<file path="src/rtl/store_handler.sv">
// Purpose: eight-product store with owner restock, buy with revenue accumulation, and price change.
// Latency: one operation per clock edge; the result is visible on the outputs one cycle after sampling.
// Backpressure: none; every edge executes the presented mode, and rejected operations pulse error.
module store_handler (
  input  logic        clock,
  input  logic        reset,
  input  logic [1:0]  mode,
  input  logic [2:0]  productCode,
  input  logic [3:0]  itemCount,
  input  logic [3:0]  newPrice,
  output logic [7:0]  stockOut,
  output logic [3:0]  priceOut,
  output logic [7:0]  cost,
  output logic [15:0] revenue,
  output logic        done,
  output logic        error
);

  typedef enum logic [1:0] {
    MODE_CHARGE = 2'd0,
    MODE_BUY    = 2'd1,
    MODE_PRICE  = 2'd2,
    MODE_IDLE   = 2'd3
  } mode_e;

  localparam int NUM_PRODUCTS = 8;

  // Per-product state.
  logic [7:0]  stock_q [NUM_PRODUCTS];
  logic [7:0]  stock_d [NUM_PRODUCTS];
  logic [3:0]  price_q [NUM_PRODUCTS];
  logic [3:0]  price_d [NUM_PRODUCTS];

  // Accumulator and registered outputs.
  logic [15:0] revenue_q,   revenue_d;
  logic [7:0]  cost_q,      cost_d;
  logic [7:0]  stock_out_q, stock_out_d;
  logic [3:0]  price_out_q, price_out_d;
  logic        done_q,      done_d;
  logic        error_q,     error_d;

  // Views of the addressed product and the arithmetic each operation needs.
  mode_e       op;
  logic [7:0]  cur_stock;
  logic [3:0]  cur_price;
  logic [8:0]  charge_sum;
  logic        charge_ok;
  logic        buy_ok;
  logic [7:0]  buy_cost;
  logic [7:0]  buy_left;

  // Decode the addressed product and precompute the candidate results.
  always_comb begin
    op         = mode_e'(mode);
    cur_stock  = stock_q[productCode];
    cur_price  = price_q[productCode];
    // Nine-bit sum so a restock past 255 is caught instead of wrapping.
    charge_sum = {1'b0, cur_stock} + {5'b0, itemCount};
    charge_ok  = ~charge_sum[8];
    buy_ok     = ({4'b0, itemCount} <= cur_stock);
    // Full-width product: 15 * 15 = 225 still fits in eight bits.
    buy_cost   = {4'b0, itemCount} * {4'b0, cur_price};
    buy_left   = cur_stock - {4'b0, itemCount};
  end

  // Next-state and next-output logic for the operation on this edge.
  always_comb begin
    stock_d     = stock_q;
    price_d     = price_q;
    revenue_d   = revenue_q;
    cost_d      = 8'd0;
    stock_out_d = stock_out_q;
    price_out_d = price_out_q;
    done_d      = 1'b0;
    error_d     = 1'b0;

    unique case (op)
      MODE_CHARGE: begin
        price_out_d = cur_price;
        if (charge_ok) begin
          stock_d[productCode] = charge_sum[7:0];
          stock_out_d          = charge_sum[7:0];
          done_d               = 1'b1;
        end else begin
          stock_out_d = cur_stock;
          error_d     = 1'b1;
        end
      end

      MODE_BUY: begin
        price_out_d = cur_price;
        if (buy_ok) begin
          stock_d[productCode] = buy_left;
          stock_out_d          = buy_left;
          cost_d               = buy_cost;
          // Revenue wraps modulo 2^16 by construction of the 16-bit add.
          revenue_d            = revenue_q + {8'd0, buy_cost};
          done_d               = 1'b1;
        end else begin
          stock_out_d = cur_stock;
          error_d     = 1'b1;
        end
      end

      MODE_PRICE: begin
        price_d[productCode] = newPrice;
        price_out_d          = newPrice;
        stock_out_d          = cur_stock;
        done_d               = 1'b1;
      end

      MODE_IDLE: begin
        // Nothing changes; displayed stock and price hold.
      end

      default: begin
      end
    endcase
  end

  // State and output registers; reset wins over any operation on the same edge.
  always_ff @(posedge clock) begin
    if (reset) begin
      for (int i = 0; i < NUM_PRODUCTS; i++) begin
        stock_q[i] <= 8'd0;
        price_q[i] <= 4'(i + 1);
      end
      revenue_q   <= 16'd0;
      cost_q      <= 8'd0;
      stock_out_q <= 8'd0;
      price_out_q <= 4'd1;
      done_q      <= 1'b0;
      error_q     <= 1'b0;
    end else begin
      for (int i = 0; i < NUM_PRODUCTS; i++) begin
        stock_q[i] <= stock_d[i];
        price_q[i] <= price_d[i];
      end
      revenue_q   <= revenue_d;
      cost_q      <= cost_d;
      stock_out_q <= stock_out_d;
      price_out_q <= price_out_d;
      done_q      <= done_d;
      error_q     <= error_d;
    end
  end

  assign stockOut = stock_out_q;
  assign priceOut = price_out_q;
  assign cost     = cost_q;
  assign revenue  = revenue_q;
  assign done     = done_q;
  assign error    = error_q;

endmodule

</file>
<file path="config.mk">
export PLATFORM = asap7
export DESIGN_NAME = store_handler
export DESIGN_NICKNAME = d
export VERILOG_FILES = /design/src/rtl/store_handler.sv
export SDC_FILE = /design/constraint.sdc
export NUM_CORES = 1
export LEC_CHECK = 0
export ABC_AREA = 1
export BUFFER_PORTS_ARGS = -buffer_cell BUFx4_ASAP7_75t_R
export CORE_MARGIN = 1.5
export CORE_UTILIZATION = 50
export CORNER = TC
export CTS_CLUSTER_SIZE = 10
export DETAILED_ROUTE_END_ITERATION = 10
export PLACE_DENSITY = 0.75
export REMOVE_ABC_BUFFERS = 1
export SKIP_LAST_GASP = 1
export SYNTH_ARGS = -nofsm -noshare
export SYNTH_HDL_FRONTEND = slang
export SYNTH_SLANG_ARGS = --single-unit
</file>
<file path="constraint.sdc">
# times in ps, capacitances in fF
create_clock -name clock -period 720 [get_ports clock]
set_input_delay 36 -clock clock [delete_from_list [all_inputs] [get_ports clock]]
set_output_delay 36 -clock clock [all_outputs]
set_load 1 [all_outputs]
</file>
<file path="asap7_excerpts/config.mk">
# Excerpt of asap7/config.mk
# A value set with ?= is a default, which the design's own settings replace.
export DONT_USE_CELLS          = *x1p*_ASAP7* *xp*_ASAP7*
export DONT_USE_CELLS          += SDF* ICG*
export MIN_ROUTING_LAYER       ?= M2
export MIN_CLK_ROUTING_LAYER   ?= M4
export MAX_ROUTING_LAYER       ?= M7
</file>
<file path="asap7_excerpts/tech.lef">
# Excerpt of asap7/lef/asap7_tech_1x_201209.lef
LAYER M2
  TYPE ROUTING ;
  DIRECTION HORIZONTAL ;
  WIDTH 0.018 ;
  PITCH 0.045 0.036 ;
END M2
LAYER M3
  TYPE ROUTING ;
  DIRECTION VERTICAL ;
  PITCH 0.036 ;
  WIDTH 0.018 ;
END M3
LAYER M4
  TYPE ROUTING ;
  DIRECTION HORIZONTAL ;
  PITCH 0.048 ;
  WIDTH 0.024 ;
END M4
LAYER M5
  TYPE ROUTING ;
  DIRECTION VERTICAL ;
  PITCH 0.048 ;
  WIDTH 0.024 ;
END M5
LAYER M6
  TYPE ROUTING ;
  DIRECTION HORIZONTAL ;
  PITCH 0.064 ;
  WIDTH 0.032 ;
END M6
LAYER M7
  TYPE ROUTING ;
  DIRECTION VERTICAL ;
  PITCH 0.064 ;
  WIDTH 0.032 ;
  TYPE ROUTING ;
  DIRECTION VERTICAL ;
END M7
# Excerpt of asap7/lef/asap7sc7p5t_28_R_1x_220121a.lef
SITE asap7sc7p5t
  CLASS CORE ;
  SIZE 0.054 BY 0.270 ;
END asap7sc7p5t
</file>
<file path="asap7_excerpts/setRC.tcl">
# Excerpt of asap7/setRC.tcl
# Resistance in kohm and capacitance in fF, per um of wire. Final timing uses extracted values instead.
set_layer_rc -layer M2 -resistance 4.62311E-02 -capacitance 1.84542E-01
set_layer_rc -layer M3 -resistance 3.63251E-02 -capacitance 1.53955E-01
set_layer_rc -layer M4 -resistance 2.03083E-02 -capacitance 1.89434E-01
set_layer_rc -layer M5 -resistance 1.93005E-02 -capacitance 1.71593E-01
set_layer_rc -layer M6 -resistance 1.18619E-02 -capacitance 1.76146E-01
set_layer_rc -layer M7 -resistance 1.25311E-02 -capacitance 1.47030E-01
set_wire_rc -signal -resistance 3.23151E-02 -capacitance 1.73323E-01
set_wire_rc -clock -resistance 5.13971E-02 -capacitance 1.44549E-01
</file>
<file path="asap7_excerpts/cells.lib">
/* An excerpt, not the whole library; the values are those that the flow read. It holds, for a
   selection of cell families, the type with the most total area after synthesis (run 1). It also
   covers part of the worst setup path after synthesis (run 1). Some of that path's arcs have their
   delay table, with only the index points near the path's slews and loads. Where several tables fit
   an arc's edges, the slowest sets its delay; tables that set no delay on this path are left out.
   Units and nominal conditions, the same in each file, are given once. Everything else is left out.
   */
/* asap7/lib/NLDM/asap7sc7p5t_AO_RVT_TT_nldm_211120.lib.gz */
library (asap7sc7p5t_AO_RVT_TT_nldm_211120) {
  delay_model : table_lookup;
  capacitive_load_unit (1,ff);
  leakage_power_unit : "1pW";
  time_unit : "1ps";
  voltage_unit : "1V";
  nom_temperature : 25;
  nom_voltage : 0.7;
  operating_conditions (PVT_0P7V_25C) {
    process : 1;
    temperature : 25;
    voltage : 0.7;
  }
  lu_table_template (delay_template_7x7_x1) {
    variable_1 : input_net_transition;
    variable_2 : total_output_net_capacitance;
  }
  cell (AO21x1_ASAP7_75t_R) {
    area : 0.08748;
    pin (Y) {
      direction : output;
      function : "(A1 * A2) + (B)";
      timing () {
        related_pin : "B";
        timing_sense : positive_unate;
        timing_type : combinational;
        when : "(!A1 * A2)";
        cell_rise (delay_template_7x7_x1) {
          index_1 ("5, 10, 20, 40");
          index_2 ("1.44, 2.88");
          values ( \
            "16.8361, 22.6744", \
            "18.6053, 24.4576", \
            "21.5831, 27.4473", \
            "25.7789, 31.7062" \
          );
        }
      }
    }
    pin (A1) {
      direction : input;
      capacitance : 0.556025;
    }
    pin (A2) {
      direction : input;
      capacitance : 0.57002;
    }
    pin (B) {
      direction : input;
      capacitance : 0.570737;
    }
  }
}
/* asap7/lib/NLDM/asap7sc7p5t_INVBUF_RVT_TT_nldm_220122.lib.gz */
library (asap7sc7p5t_INVBUF_RVT_TT_nldm_211120) {
  lu_table_template (delay_template_7x7_x1) {
    variable_1 : input_net_transition;
    variable_2 : total_output_net_capacitance;
  }
  cell (INVx8_ASAP7_75t_R) {
    area : 0.1458;
    pin (Y) {
      direction : output;
      function : "!A";
      timing () {
        related_pin : "A";
        timing_sense : negative_unate;
        timing_type : combinational;
        cell_rise (delay_template_7x7_x1) {
          index_1 ("5, 10, 20, 40");
          index_2 ("5.76, 11.52, 23.04");
          values ( \
            "6.83401, 9.82916, 15.739", \
            "8.65449, 11.6337, 17.5289", \
            "11.387, 15.2391, 21.3323", \
            "15.2626, 20.4394, 28.3252" \
          );
        }
      }
    }
    pin (A) {
      direction : input;
      capacitance : 4.61057;
    }
  }
}
/* asap7/lib/NLDM/asap7sc7p5t_OA_RVT_TT_nldm_211120.lib.gz */
library (asap7sc7p5t_OA_RVT_TT_nldm_211120) {
  lu_table_template (delay_template_7x7_x1) {
    variable_1 : input_net_transition;
    variable_2 : total_output_net_capacitance;
  }
  cell (OA21x2_ASAP7_75t_R) {
    area : 0.10206;
    leakage_power () {
      value : 177.822;
    }
    pin (Y) {
      direction : output;
      function : "(A1 * B) + (A2 * B)";
    }
    pin (A1) {
      direction : input;
      capacitance : 0.554684;
    }
    pin (A2) {
      direction : input;
      capacitance : 0.584891;
    }
    pin (B) {
      direction : input;
      capacitance : 0.572654;
    }
  }
  cell (OAI21x1_ASAP7_75t_R) {
    area : 0.11664;
    pin (Y) {
      direction : output;
      function : "(!A1 * !A2) + (!B)";
      timing () {
        related_pin : "A2";
        timing_sense : negative_unate;
        timing_type : combinational;
        cell_fall (delay_template_7x7_x1) {
          index_1 ("20, 40, 80");
          index_2 ("1.44, 2.88");
          values ( \
            "13.4981, 17.8524", \
            "16.9359, 21.9755", \
            "21.7487, 28.0838" \
          );
        }
      }
    }
    pin (A1) {
      direction : input;
      capacitance : 1.1124;
    }
    pin (A2) {
      direction : input;
      capacitance : 0.952497;
    }
    pin (B) {
      direction : input;
      capacitance : 1.25069;
    }
  }
}
/* asap7/lib/NLDM/asap7sc7p5t_SEQ_RVT_TT_nldm_220123.lib */
library (asap7sc7p5t_SEQ_RVT_TT_nldm_220123) {
  cell (DFFHQNx1_ASAP7_75t_R) {
    area : 0.2916;
    leakage_power () {
      value : 229.737;
    }
    pin (QN) {
      direction : output;
      function : "IQN";
    }
    pin (CLK) {
      direction : input;
      capacitance : 0.474736;
    }
    pin (D) {
      direction : input;
      capacitance : 0.558822;
    }
    ff (IQN,IQNN) {
      clocked_on : "CLK";
      next_state : "!D";
    }
  }
}
/* asap7/lib/NLDM/asap7sc7p5t_SIMPLE_RVT_TT_nldm_211120.lib.gz */
library (asap7sc7p5t_SIMPLE_RVT_TT_nldm_211120) {
  lu_table_template (delay_template_7x7_x1) {
    variable_1 : input_net_transition;
    variable_2 : total_output_net_capacitance;
  }
  cell (FAx1_ASAP7_75t_R) {
    area : 0.20412;
    pin (CON) {
      direction : output;
      function : "(!A * !B) + (!A * !CI) + (!B * !CI)";
    }
    pin (SN) {
      direction : output;
      function : "(A * B * !CI) + (A * !B * CI) + (!A * B * CI) + (!A * !B * !CI)";
      timing () {
        related_pin : "CI";
        timing_sense : positive_unate;
        timing_type : combinational;
        when : "(A * !B)";
        cell_rise (delay_template_7x7_x1) {
          index_1 ("10, 20");
          index_2 ("1.44, 2.88, 5.76");
          values ( \
            "48.6914, 74.2647, 125.187", \
            "51.8091, 77.2825, 128.524" \
          );
        }
      }
    }
    pin (A) {
      direction : input;
      capacitance : 1.82696;
    }
    pin (B) {
      direction : input;
      capacitance : 1.99671;
    }
    pin (CI) {
      direction : input;
      capacitance : 1.49446;
    }
  }
  cell (NAND2x1_ASAP7_75t_R) {
    area : 0.08748;
    leakage_power () {
      value : 91.2355;
    }
    pin (Y) {
      direction : output;
      function : "(!A) + (!B)";
      timing () {
        related_pin : "B";
        timing_sense : negative_unate;
        timing_type : combinational;
        cell_fall (delay_template_7x7_x1) {
          index_1 ("20, 40");
          index_2 ("0.72, 1.44, 2.88");
          values ( \
            "10.2158, 13.1088, 17.7457", \
            "12.9037, 16.8992, 23.1671" \
          );
        }
      }
    }
    pin (A) {
      direction : input;
      capacitance : 0.990183;
    }
    pin (B) {
      direction : input;
      capacitance : 0.990331;
    }
  }
  cell (XOR2x2_ASAP7_75t_R) {
    area : 0.16038;
    pin (Y) {
      direction : output;
      function : "(A * !B) + (!A * B)";
      timing () {
        related_pin : "B";
        timing_sense : negative_unate;
        timing_type : combinational;
        when : "A";
        cell_rise (delay_template_7x7_x1) {
          index_1 ("40, 80");
          index_2 ("1.44, 2.88");
          values ( \
            "43.6157, 47.4716", \
            "52.0016, 55.7896" \
          );
        }
      }
    }
    pin (A) {
      direction : input;
      capacitance : 0.920837;
    }
    pin (B) {
      direction : input;
      capacitance : 0.972031;
    }
  }
}
</file>
* The excerpt's cells in the synthesized netlist (run 1)
** Instances and area
- DFFHQNx1 :: number 134, total area 39.074 um^2
- OA21x2 :: number 112, total area 11.431 um^2
- NAND2x1 :: number 97, total area 8.486 um^2
- AO21x1 :: number 57, total area 4.986 um^2
- OAI21x1 :: number 31, total area 3.616 um^2
- XOR2x2 :: number 16, total area 2.566 um^2
- FAx1 :: number 12, total area 2.449 um^2
- INVx8 :: number 1, total area 0.146 um^2
- other types (32) :: number 509, total area 46.350 um^2
- total :: number 969, total area 119.104 um^2

* Worst setup path after synthesis (run 1), arc by arc
OpenSTA, ideal clock, no wires.
** Launch
- Path type :: in2reg
- Input arrival :: 36.0 ps
** Arcs
- BUFx12f :: pins A to Y, edge in and out fall to fall, slew at the input 0.0 ps, fanout 7, output load 10.40 fF, cell delay 16.3 ps
- INVx8 :: pins A to Y, edge in and out fall to rise, slew at the input 11.5 ps, fanout 4, output load 5.31 fF, cell delay 8.8 ps
- BUFx12f :: pins A to Y, edge in and out rise to rise, slew at the input 9.5 ps, fanout 10, output load 13.07 fF, cell delay 20.0 ps
- BUFx12f :: pins A to Y, edge in and out rise to rise, slew at the input 15.2 ps, fanout 10, output load 12.90 fF, cell delay 21.8 ps
- NOR2x2 :: pins B to Y, edge in and out rise to fall, slew at the input 15.2 ps, fanout 1, output load 0.95 fF, cell delay 9.6 ps
- OAI21x1 :: pins A2 to Y, edge in and out fall to rise, slew at the input 15.3 ps, fanout 1, output load 0.96 fF, cell delay 14.0 ps
- AOI21x1 :: pins A2 to Y, edge in and out rise to fall, slew at the input 18.0 ps, fanout 4, output load 2.74 fF, cell delay 16.8 ps
- INVx1 :: pins A to Y, edge in and out fall to rise, slew at the input 23.9 ps, fanout 2, output load 1.14 fF, cell delay 14.7 ps
- AO21x1 :: pins A2 to Y, edge in and out rise to rise, slew at the input 16.7 ps, fanout 1, output load 1.49 fF, cell delay 23.8 ps
- FAx1 :: pins CI to SN, edge in and out rise to rise, slew at the input 17.5 ps, fanout 5, output load 5.46 fF, cell delay 122.4 ps
- INVx1 :: pins A to Y, edge in and out rise to fall, slew at the input 153.3 ps, fanout 4, output load 4.73 fF, cell delay 55.6 ps
- XOR2x2 :: pins B to Y, edge in and out fall to rise, slew at the input 64.3 ps, fanout 2, output load 1.58 fF, cell delay 49.1 ps
- INVx1 :: pins A to Y, edge in and out rise to fall, slew at the input 14.2 ps, fanout 1, output load 2.00 fF, cell delay 13.4 ps
- FAx1 :: pins B to CON, edge in and out fall to rise, slew at the input 16.5 ps, fanout 2, output load 2.54 fF, cell delay 38.7 ps
- FAx1 :: pins CON to SN, edge in and out rise to fall, slew at the input 70.6 ps, fanout 3, output load 1.85 fF, cell delay 31.6 ps
- XNOR2x2 :: pins B to Y, edge in and out fall to rise, slew at the input 58.4 ps, fanout 4, output load 2.90 fF, cell delay 44.2 ps
- AO21x1 :: pins A1 to Y, edge in and out rise to rise, slew at the input 20.2 ps, fanout 1, output load 0.56 fF, cell delay 19.3 ps
- AO21x1 :: pins B to Y, edge in and out rise to rise, slew at the input 10.4 ps, fanout 2, output load 2.07 fF, cell delay 21.3 ps
- AOI21x1 :: pins A1 to Y, edge in and out rise to fall, slew at the input 22.4 ps, fanout 1, output load 1.13 fF, cell delay 14.3 ps
- AOI21x1 :: pins B to Y, edge in and out fall to rise, slew at the input 17.8 ps, fanout 2, output load 1.54 fF, cell delay 17.6 ps
- OAI21x1 :: pins A2 to Y, edge in and out rise to fall, slew at the input 25.5 ps, fanout 3, output load 2.08 fF, cell delay 16.5 ps
- AOI21x1 :: pins A2 to Y, edge in and out fall to rise, slew at the input 20.4 ps, fanout 3, output load 2.54 fF, cell delay 21.6 ps
- NAND2x1 :: pins B to Y, edge in and out rise to fall, slew at the input 29.9 ps, fanout 2, output load 1.48 fF, cell delay 15.1 ps
- AND2x2 :: pins B to Y, edge in and out fall to fall, slew at the input 17.6 ps, fanout 1, output load 1.00 fF, cell delay 22.6 ps
- NOR2x1 :: pins A to Y, edge in and out fall to rise, slew at the input 9.1 ps, fanout 1, output load 0.56 fF, cell delay 10.1 ps
** At the end point
- Arrival time :: 694.9 ps
- Data required time :: 699.5 ps
- Setup slack :: 4.6 ps

==> reports/metrics.cfg, run 1 <==
[outcome]
status=finished, final reports clean

[clock_network]
cts_resized=0
insertion_delay_ps=86
ctsRootBufferMaster=BUFx4
clk_path_buf_depth=2
cts_inserted_buffers=17
path_clk_slew_ps=17
ctsHoldBuffers=4
cts_setup_buffers=0
htree_num_levels=4
cts_tree=done
cts.sinks=134

[detailed_routing]
antenna_left=0
drc_errors=0
drt_wl_total_um=2370
num_vias=8343
dr.first_iter.drc_count=210
routed_via_density=7.14
firstDrtPassIters=4
drt-wirelength-per-cell_um=2.03

[placed_design]
hpwl_um=1770
placed_area_um2=127
port_buffers=52
gp_congestion=0.549

[floorplanning]
start_util_pct=51.2
coreArea_um2=233
die_area_um2=340
fp-row-count=56
fp.dieH_um=18.4
pin_count=53
die_x_um=18.4

[synth]
yosysWarnings=1
synth_comb_area_leader=compound AO/OA/AOI/OAI gates
synth-simple-area-share_pct=23.2
synth_top_area_cell=DFFHQNx1
synth_seq_cells=134
synth.area.top_cells=DFFHQNx1, OA21x2, NAND2x1
synthXorXnorAreaFrac_pct=2.96
ys_types=40
synth_top_cell_area_share_pct=32.8
synthAdderAreaFrac_pct=2.17
synth_cells=969
synth_compound_area_share_pct=29.5
syn_area_um2=119
syn_avg_cell_area_um2=0.123
synth-seq-area-share_pct=32.8

[timing]
final.setup_skew_ps=6.90
setup-violations-final=0
rsz0062_at_grt=false
fmax_mhz=1470
finalCritPeriodShare_pct=94.3
slew_violations=0
setup_tns_ps=0
layout_min_cycle_time_ps=679
hold_violations=0
tightest_slew_ps=273
hold-worst-slack_ps=11.2
relSlewSlack_pct=14.6

[power_and_ir_drop]
power.density_nw_per_um2=4560
ir_drop_v=0.00221
p_leak_nw=125

[global_route]
grt_max_degree=65
grt_use_m3_pct=17.1
grt_pass1_wl_um=3830
m2_usage_pct=20.7
use_m4_pct=2.29
grtUsageTotal_pct=8.53
grt_pass1_vias=7719
grt-busiest-layer=M2
grt_overflow=0

[setup_path]
rr_startpoint=price_q[19]
r2r-end=revenue[15]
worstRegToRegCells=22
end_kind=flip-flop
cp.required_ps=799
arrival_ps=758
path_class=reg2reg
path_max_fanout=4
r2r_setup_slack_ps=41
startpoint_type=flip-flop

[flow_run]
max_cap_violations=0

[worst_hold_path]
min_path_cells=3
hold_path.class=in2reg
min-delay-start=newPrice[2]
whs_endpoint=price_q[26]

[cells_and_area]
synthToLayoutAreaGrowth_pct=12.7
stdcell_area_um2=134
nets=1071
diodes=0
drive_gt1_share_pct=34.2
n_fill_cell=1136

## synth_stat cells
| cell | n |
|---|---|
| XOR2x2 | 16 |
| AOI221x1 | 8 |
| BUFx3 | 3 |
| AOI21x1 | 52 |
| INVx6 | 1 |
| AND2x2 | 24 |
| AOI211x1 | 2 |
| AND3x2 | 2 |
| AND4x1 | 3 |
| INVx4 | 8 |
| AO22x1 | 3 |
| INVx2 | 5 |
| NAND2x2 | 12 |
| AO32x1 | 9 |
| OR3x1 | 6 |
| INVx3 | 1 |
| AOI22x1 | 2 |
| OR4x1 | 3 |
| XNOR2x2 | 6 |
| NOR2x2 | 13 |
| AO21x1 | 57 |
| AO221x1 | 16 |
| NAND2x1 | 97 |
| OR2x2 | 4 |
| AND3x1 | 20 |
| BUFx2 | 23 |
| DFFHQNx1 | 134 |
| AND2x4 | 9 |
| BUFx6f | 3 |
| OA211x2 | 26 |
| INVx1 | 151 |
| INVx8 | 1 |
| FAx1 | 12 |
| BUFx12f | 3 |
| NAND3x1 | 10 |
| NOR2x1 | 78 |
| MAJx2 | 1 |
| OR5x1 | 2 |
| OA21x2 | 112 |
| OAI21x1 | 31 |
## per-layer routing
metal / vias to the layer above / wire length (um)
M1: 3319 / -
M3: 410 / 1160
M6: 0 / 0
M2: 4570 / 972
M4: 44 / 205
M5: 0 / 35
M7: - / 0
## critical path, cell delays in order, from the launching register on
cell and delay, ps:
DFFHQNx1 65, NAND2x2 16, NAND2x1 18, NOR2x1 14, NOR2x1 21, AOI21x1 24
NAND2x2 21, NAND2x1 12, XOR2x2 37, FAx1 71, INVx1 22, FAx1 40
FAx1 80, XNOR2x2 52, AO21x1 24, AO21x1 28, AOI21x1 16, AOI21x1 15
OAI21x1 22, AOI21x1 19, NAND2x1 19, AND2x2 23, NOR2x1 10
## cell families (layout without fill, tap and decap cells)
kind of cell / after synthesis / in the layout
compound gates: 318 / 318
simple gates: 283 / 283
buf+inv: 199 / 287
flops: 134 / 134
xor+xnor: 22 / 22
fa+ha+maj: 13 / 13
## where the power goes
group          internal (mW)  switching [mW]
clock                  0.135           0.111
combinational         0.0548          0.0742
sequential             0.232         0.00497
total                  0.422           0.190
## cell type report
cell class	count	area [um^2]	share of cell area, %
timing repair buffer	88	8.46	6.30
sequential	134	39.1	29.1
multi-input combinational	636	68.9	51.4
tap	112	3.27	2.43
clock inverter	12	2.30	1.72
inverter	167	7.95	5.92
clock buffer	20	4.21	3.14
## per-stage QoR
stage / power, mW / cells / setup WS [ps] / util (%)
6_report: 0.612 / 1169 / 41.1 / 57.7
3_5_place_dp: 0.373 / 1133 / 4.00 / 54.7
2_1_floorplan: 0.345 / 937 / 19.5 / -
4_1_cts: 0.614 / 1169 / 36.6 / 57.7
5_1_grt: 0.627 / 1169 / 8.50 / 57.7
3_3_place_gp: 0.372 / 1133 / 12.3 / 54.7
## flip-flops by register name, summed over array words and instances (netlist names)
name      flops
cost          8
done          1
error         1
priceOut      4
price_q      32
revenue      16
stockOut      8
stock_q      64
## placed cells by master (no fill, tap or decap), drive strengths merged, types with 6 or more instances in the layout
| cell | n |
|---|---|
| OA211 | 26 |
| FA | 12 |
| NAND2 | 109 |
| XNOR2 | 6 |
| AO221 | 16 |
| AOI21 | 52 |
| AND3 | 22 |
| BUF | 108 |
| AND2 | 33 |
| OAI21 | 31 |
| XOR2 | 16 |
| OR3 | 6 |
| DFFHQN | 134 |
| OA21 | 112 |
| AOI221 | 8 |
| NOR2 | 91 |
| AO21 | 57 |
| NAND3 | 10 |
| AO32 | 9 |
| INV | 175 |
## how the worst max path moves through the flow
stage | startpoint | end | slack [ps] | depth (start not counted)
detailed placement | productCode[0] | revenue[15] | 4 | 24
global placement | productCode[0] | stock_q[27] | 12 | 23
floorplan | price_q[26] | revenue[15] | 20 | 21
CTS | price_q[19] | revenue[15] | 37 | 22
global route | price_q[19] | revenue[15] | 9 | 22
finish | price_q[19] | revenue[15] | 41 | 22
Power figures use the tool's default switching activity.
==> inputs of run 2 (changes only) <==
Settings changed: ABC_AREA 1 to unset.
==> run 2 against run 1 <==
Against the previous run:
- largest cell class unchanged
- critical path depth is 4 lower
- routed wire length is 9.4% higher
- fmax is 1.8% lower
- global-route usage is 0.61 points higher
- count of clock-buffer cells in the layout is 2 higher
- largest power group is now registers
==> reports/metrics.cfg, run 2 <==
[setup_path]
critPathBufInv=2  ; was 1
startpoint_type=flip-flop  ; unchanged
crit_chain=NAND2x1, OA211x2, OR3x1, AND3x2, XNOR2x2, XNOR2x2, FAx1, INVx1, FAx1, FAx1, INVx1, OR3x1, NAND3x1, AND3x1, AO211x2, AO32x1, AO21x1, AND3x2  ; was NAND2x2, NAND2x1, NOR2x1, NOR2x1, AOI21x1, NAND2x2, NAND2x1, XOR2x2, FAx1, INVx1, FAx1, FAx1, XNOR2x2, AO21x1, AO21x1, AOI21x1, AOI21x1, OAI21x1, AOI21x1, NAND2x1, AND2x2, NOR2x1
critPathTopFamily=simple AND/OR/NAND/NOR gates  ; was adder cells
slowest_delay_ps=62  ; was 80 ps
path_class=reg2reg  ; unchanged
arrival_ps=761  ; was 758 ps
cpMostUsedCell=FAx1  ; was AOI21x1
slowest_stage=DFFHQNx1  ; was FAx1
end_kind=flip-flop  ; unchanged
cp.required_ps=789  ; was 799 ps
path_max_fanout=10  ; was 4

[cells_and_area]
drive_gt1_share_pct=38.0  ; was 34.2%
synthToLayoutAreaGrowth_pct=9.84  ; was 12.7%
largest_register=stock_q  ; unchanged
final_cell_mix=NAND2x1, DFFHQNx1, OA211x2, INVx1, OR3x1  ; was INVx1, DFFHQNx1, OA21x2, NAND2x1, NOR2x1
nets=986  ; was 1,071
largest_register_ffs=64  ; unchanged
diodes=0  ; unchanged
final_core_util_pct=55.9  ; was 57.7%
layout_commonest_cell=NAND2x1  ; was INVx1

[clock_network]
path_clk_slew_ps=16  ; was 17 ps
insertion_delay_ps=86  ; about the same
ctsRootBufferMaster=BUFx4  ; unchanged
htree_num_levels=4  ; unchanged
cts_inserted_buffers=17  ; unchanged
cts_tree=done  ; unchanged
clk_path_buf_depth=2  ; unchanged
cts.sinks=134  ; unchanged
cts_resized=0  ; unchanged

[placed_design]
dp_slack_ps=-30.9  ; was 4.00 ps
port_buffers=52  ; unchanged
hpwl_um=1870  ; was 1770 um
gp_congestion=0.575  ; was 0.549

[power_and_ir_drop]
internal_power_uw=434  ; was 422 uW
clockPowerShare_pct=38.7  ; was 40.2%
ir_drop_v=0.00167  ; was 0.00221 V
pwr-share-comb_pct=22.4  ; was 21.1%
p_seq_share_pct=38.9  ; was 38.7%
p_sw_uw=181  ; was 190 uW
sw_frac_of_total_pct=29.4  ; was 31.1%
total_power_uw=616  ; was 612 uW
power.density_nw_per_um2=4770  ; was 4560 nW/um^2
p_leak_nw=119  ; was 125 nW

[synth]
synth-seq-area-share_pct=33.2  ; was 32.8%
yosys_most_used_dff=DFFHQNx1  ; unchanged
syn_area_um2=118  ; was 119 um^2
synth_cells=920  ; was 969
yosysWarnings=1  ; unchanged
synth_top_cell_area_share_pct=33.2  ; was 32.8%
synth.area.top_cells=DFFHQNx1, OA211x2, NAND2x1  ; was DFFHQNx1, OA21x2, NAND2x1
ys_types=44  ; was 40
yosysMostFrequentCell=NAND2x1  ; was INVx1
synth_top_area_cell=DFFHQNx1  ; unchanged
synth_seq_cells=134  ; unchanged
async_flop_share_pct=0  ; unchanged
syn_avg_cell_area_um2=0.128  ; was 0.123 um^2
yosys-top-cells-count=NAND2x1, DFFHQNx1, OA211x2  ; was INVx1, DFFHQNx1, OA21x2

[timing]
layout_min_cycle_time_ps=692  ; was 679 ps
fmax_mhz=1450  ; was 1470 MHz
setup_ws_ps=28.3  ; was 41.1 ps
slew_violations=0  ; unchanged
final.setup_skew_ps=6.25  ; was 6.90 ps
setup_tns_ps=0  ; unchanged
relSlewSlack_pct=30.3  ; was 14.6%
setup-violations-final=0  ; unchanged
rsz0062_at_grt=false  ; unchanged
finalCritPeriodShare_pct=96.1  ; was 94.3%
tightest_slew_ps=223  ; was 273 ps
hold_violations=0  ; unchanged

[floorplanning]
die_x_um=18.3  ; was 18.4 um
die_area_um2=336  ; was 340 um^2
fp-row-count=56  ; unchanged
fp.dieH_um=18.3  ; was 18.4 um
start_util_pct=50.9  ; was 51.2%
coreArea_um2=231  ; was 233 um^2
pin_count=53  ; unchanged

[global_route]
grtUsageTotal_pct=9.13  ; was 8.53%
grt_pass1_wl_um=4020  ; was 3830 um
grt_max_degree=65  ; unchanged
grt_overflow=0  ; unchanged
grt_pass1_vias=7514  ; was 7,719

[worst_hold_path]
hold_path.class=in2reg  ; unchanged

[detailed_routing]
drc_errors=0  ; unchanged
firstDrtPassIters=4  ; unchanged
m4_length_um=268  ; was 205 um
routed_via_density=8.04  ; was 7.14
dr.first_iter.drc_count=236  ; was 210
num_vias=8714  ; was 8,343
wl_m3_um=1250  ; was 1160 um
antenna_left=0  ; unchanged
drt_wl_total_um=2590  ; was 2370 um
drt-wirelength-per-cell_um=2.39  ; was 2.03 um
m2_length_um=1030  ; was 972 um

[outcome]
status=finished, final reports clean  ; unchanged

[flow_run]
max_cap_violations=0  ; unchanged

run 2: cell families (layout without fill, tap and decap cells):
family | count (synthesis) | after routing | share of synthesized area, %
simple gates | 343 | 343 | 26.7
buf+inv | 148 | 200 | 7.94
fa+ha+maj | 18 | 18 | 2.75
flops | 134 | 134 | 33.2
xor+xnor | 20 | 20 | 2.73
compound gates | 257 | 257 | 26.6
run 2: per-layer routing:
layer	up-vias	track usage, %	part of all wire (%)
M7	-	0	0
M6	0	0	0
M5	2	1.80	1.7
M4	52	1.76	10
M3	580	18.2	48
M2	4810	22.6	40
M1	3270	-	-
run 2: cell type report:
cell class | count | area (um^2)
multi-input combinational | 638 | 69.2
inverter | 79 | 3.48
fill | 1182 | 102
tap | 112 | 3.27
timing repair buffer | 89 | 8.46
sequential | 134 | 39.1
clock inverter | 10 | 1.21
clock buffer | 22 | 4.51
run 2: timing repair:
action,4_1_cts,5_1_grt
hold buffers,3,3
setup buffers,2,1
endpoints found under the setup margin,3,9
endpoints found under the hold margin,7,14
gates cloned,0,0
pin swaps,1,1
run 2: worst reg2reg max path, stage by stage (launching register included):
cell and delay [ps]:
DFFHQNx1 62, NAND2x1 13, OA211x2 43, OR3x1 35, AND3x2 24, XNOR2x2 29, XNOR2x2 38, FAx1 62
INVx1 22, FAx1 34, FAx1 39, INVx1 14, OR3x1 42, NAND3x1 32, AND3x1 42, AO211x2 30
AO32x1 59, AO21x1 33, AND3x2 27
run 2: power by group through the flow:
stage / sequential, mW / combinational, mW / clock (mW)
2_1_floorplan: 0.246 / 0.102 / 0
3_3_place_gp: 0.247 / 0.132 / 0
3_5_place_dp: 0.247 / 0.133 / 0
4_1_cts: 0.240 / 0.136 / 0.239
5_1_grt: 0.240 / 0.144 / 0.246
6_report: 0.240 / 0.138 / 0.238
run 2: path summary, 6_finish.rpt:
path	depth (start not counted)	to	start	slack, ps
setup / recovery	18	revenue[9]	price_q[11]	28
setup reg to reg	18	revenue[9]	price_q[11]	28
hold / removal	3	cost[0]	itemCount[0]	3
hold reg to reg	1	stockOut[2]	stockOut[2]	60
run 2: per-stage QoR:
step	cells	cell area [um^2]	hold slack, ps
detailed placement	1043	123	59.5
finish	1084	129	3.41
CTS	1080	129	0.119
global placement	1043	123	58.6
global route	1084	129	0.728
floorplan	851	112	31.7
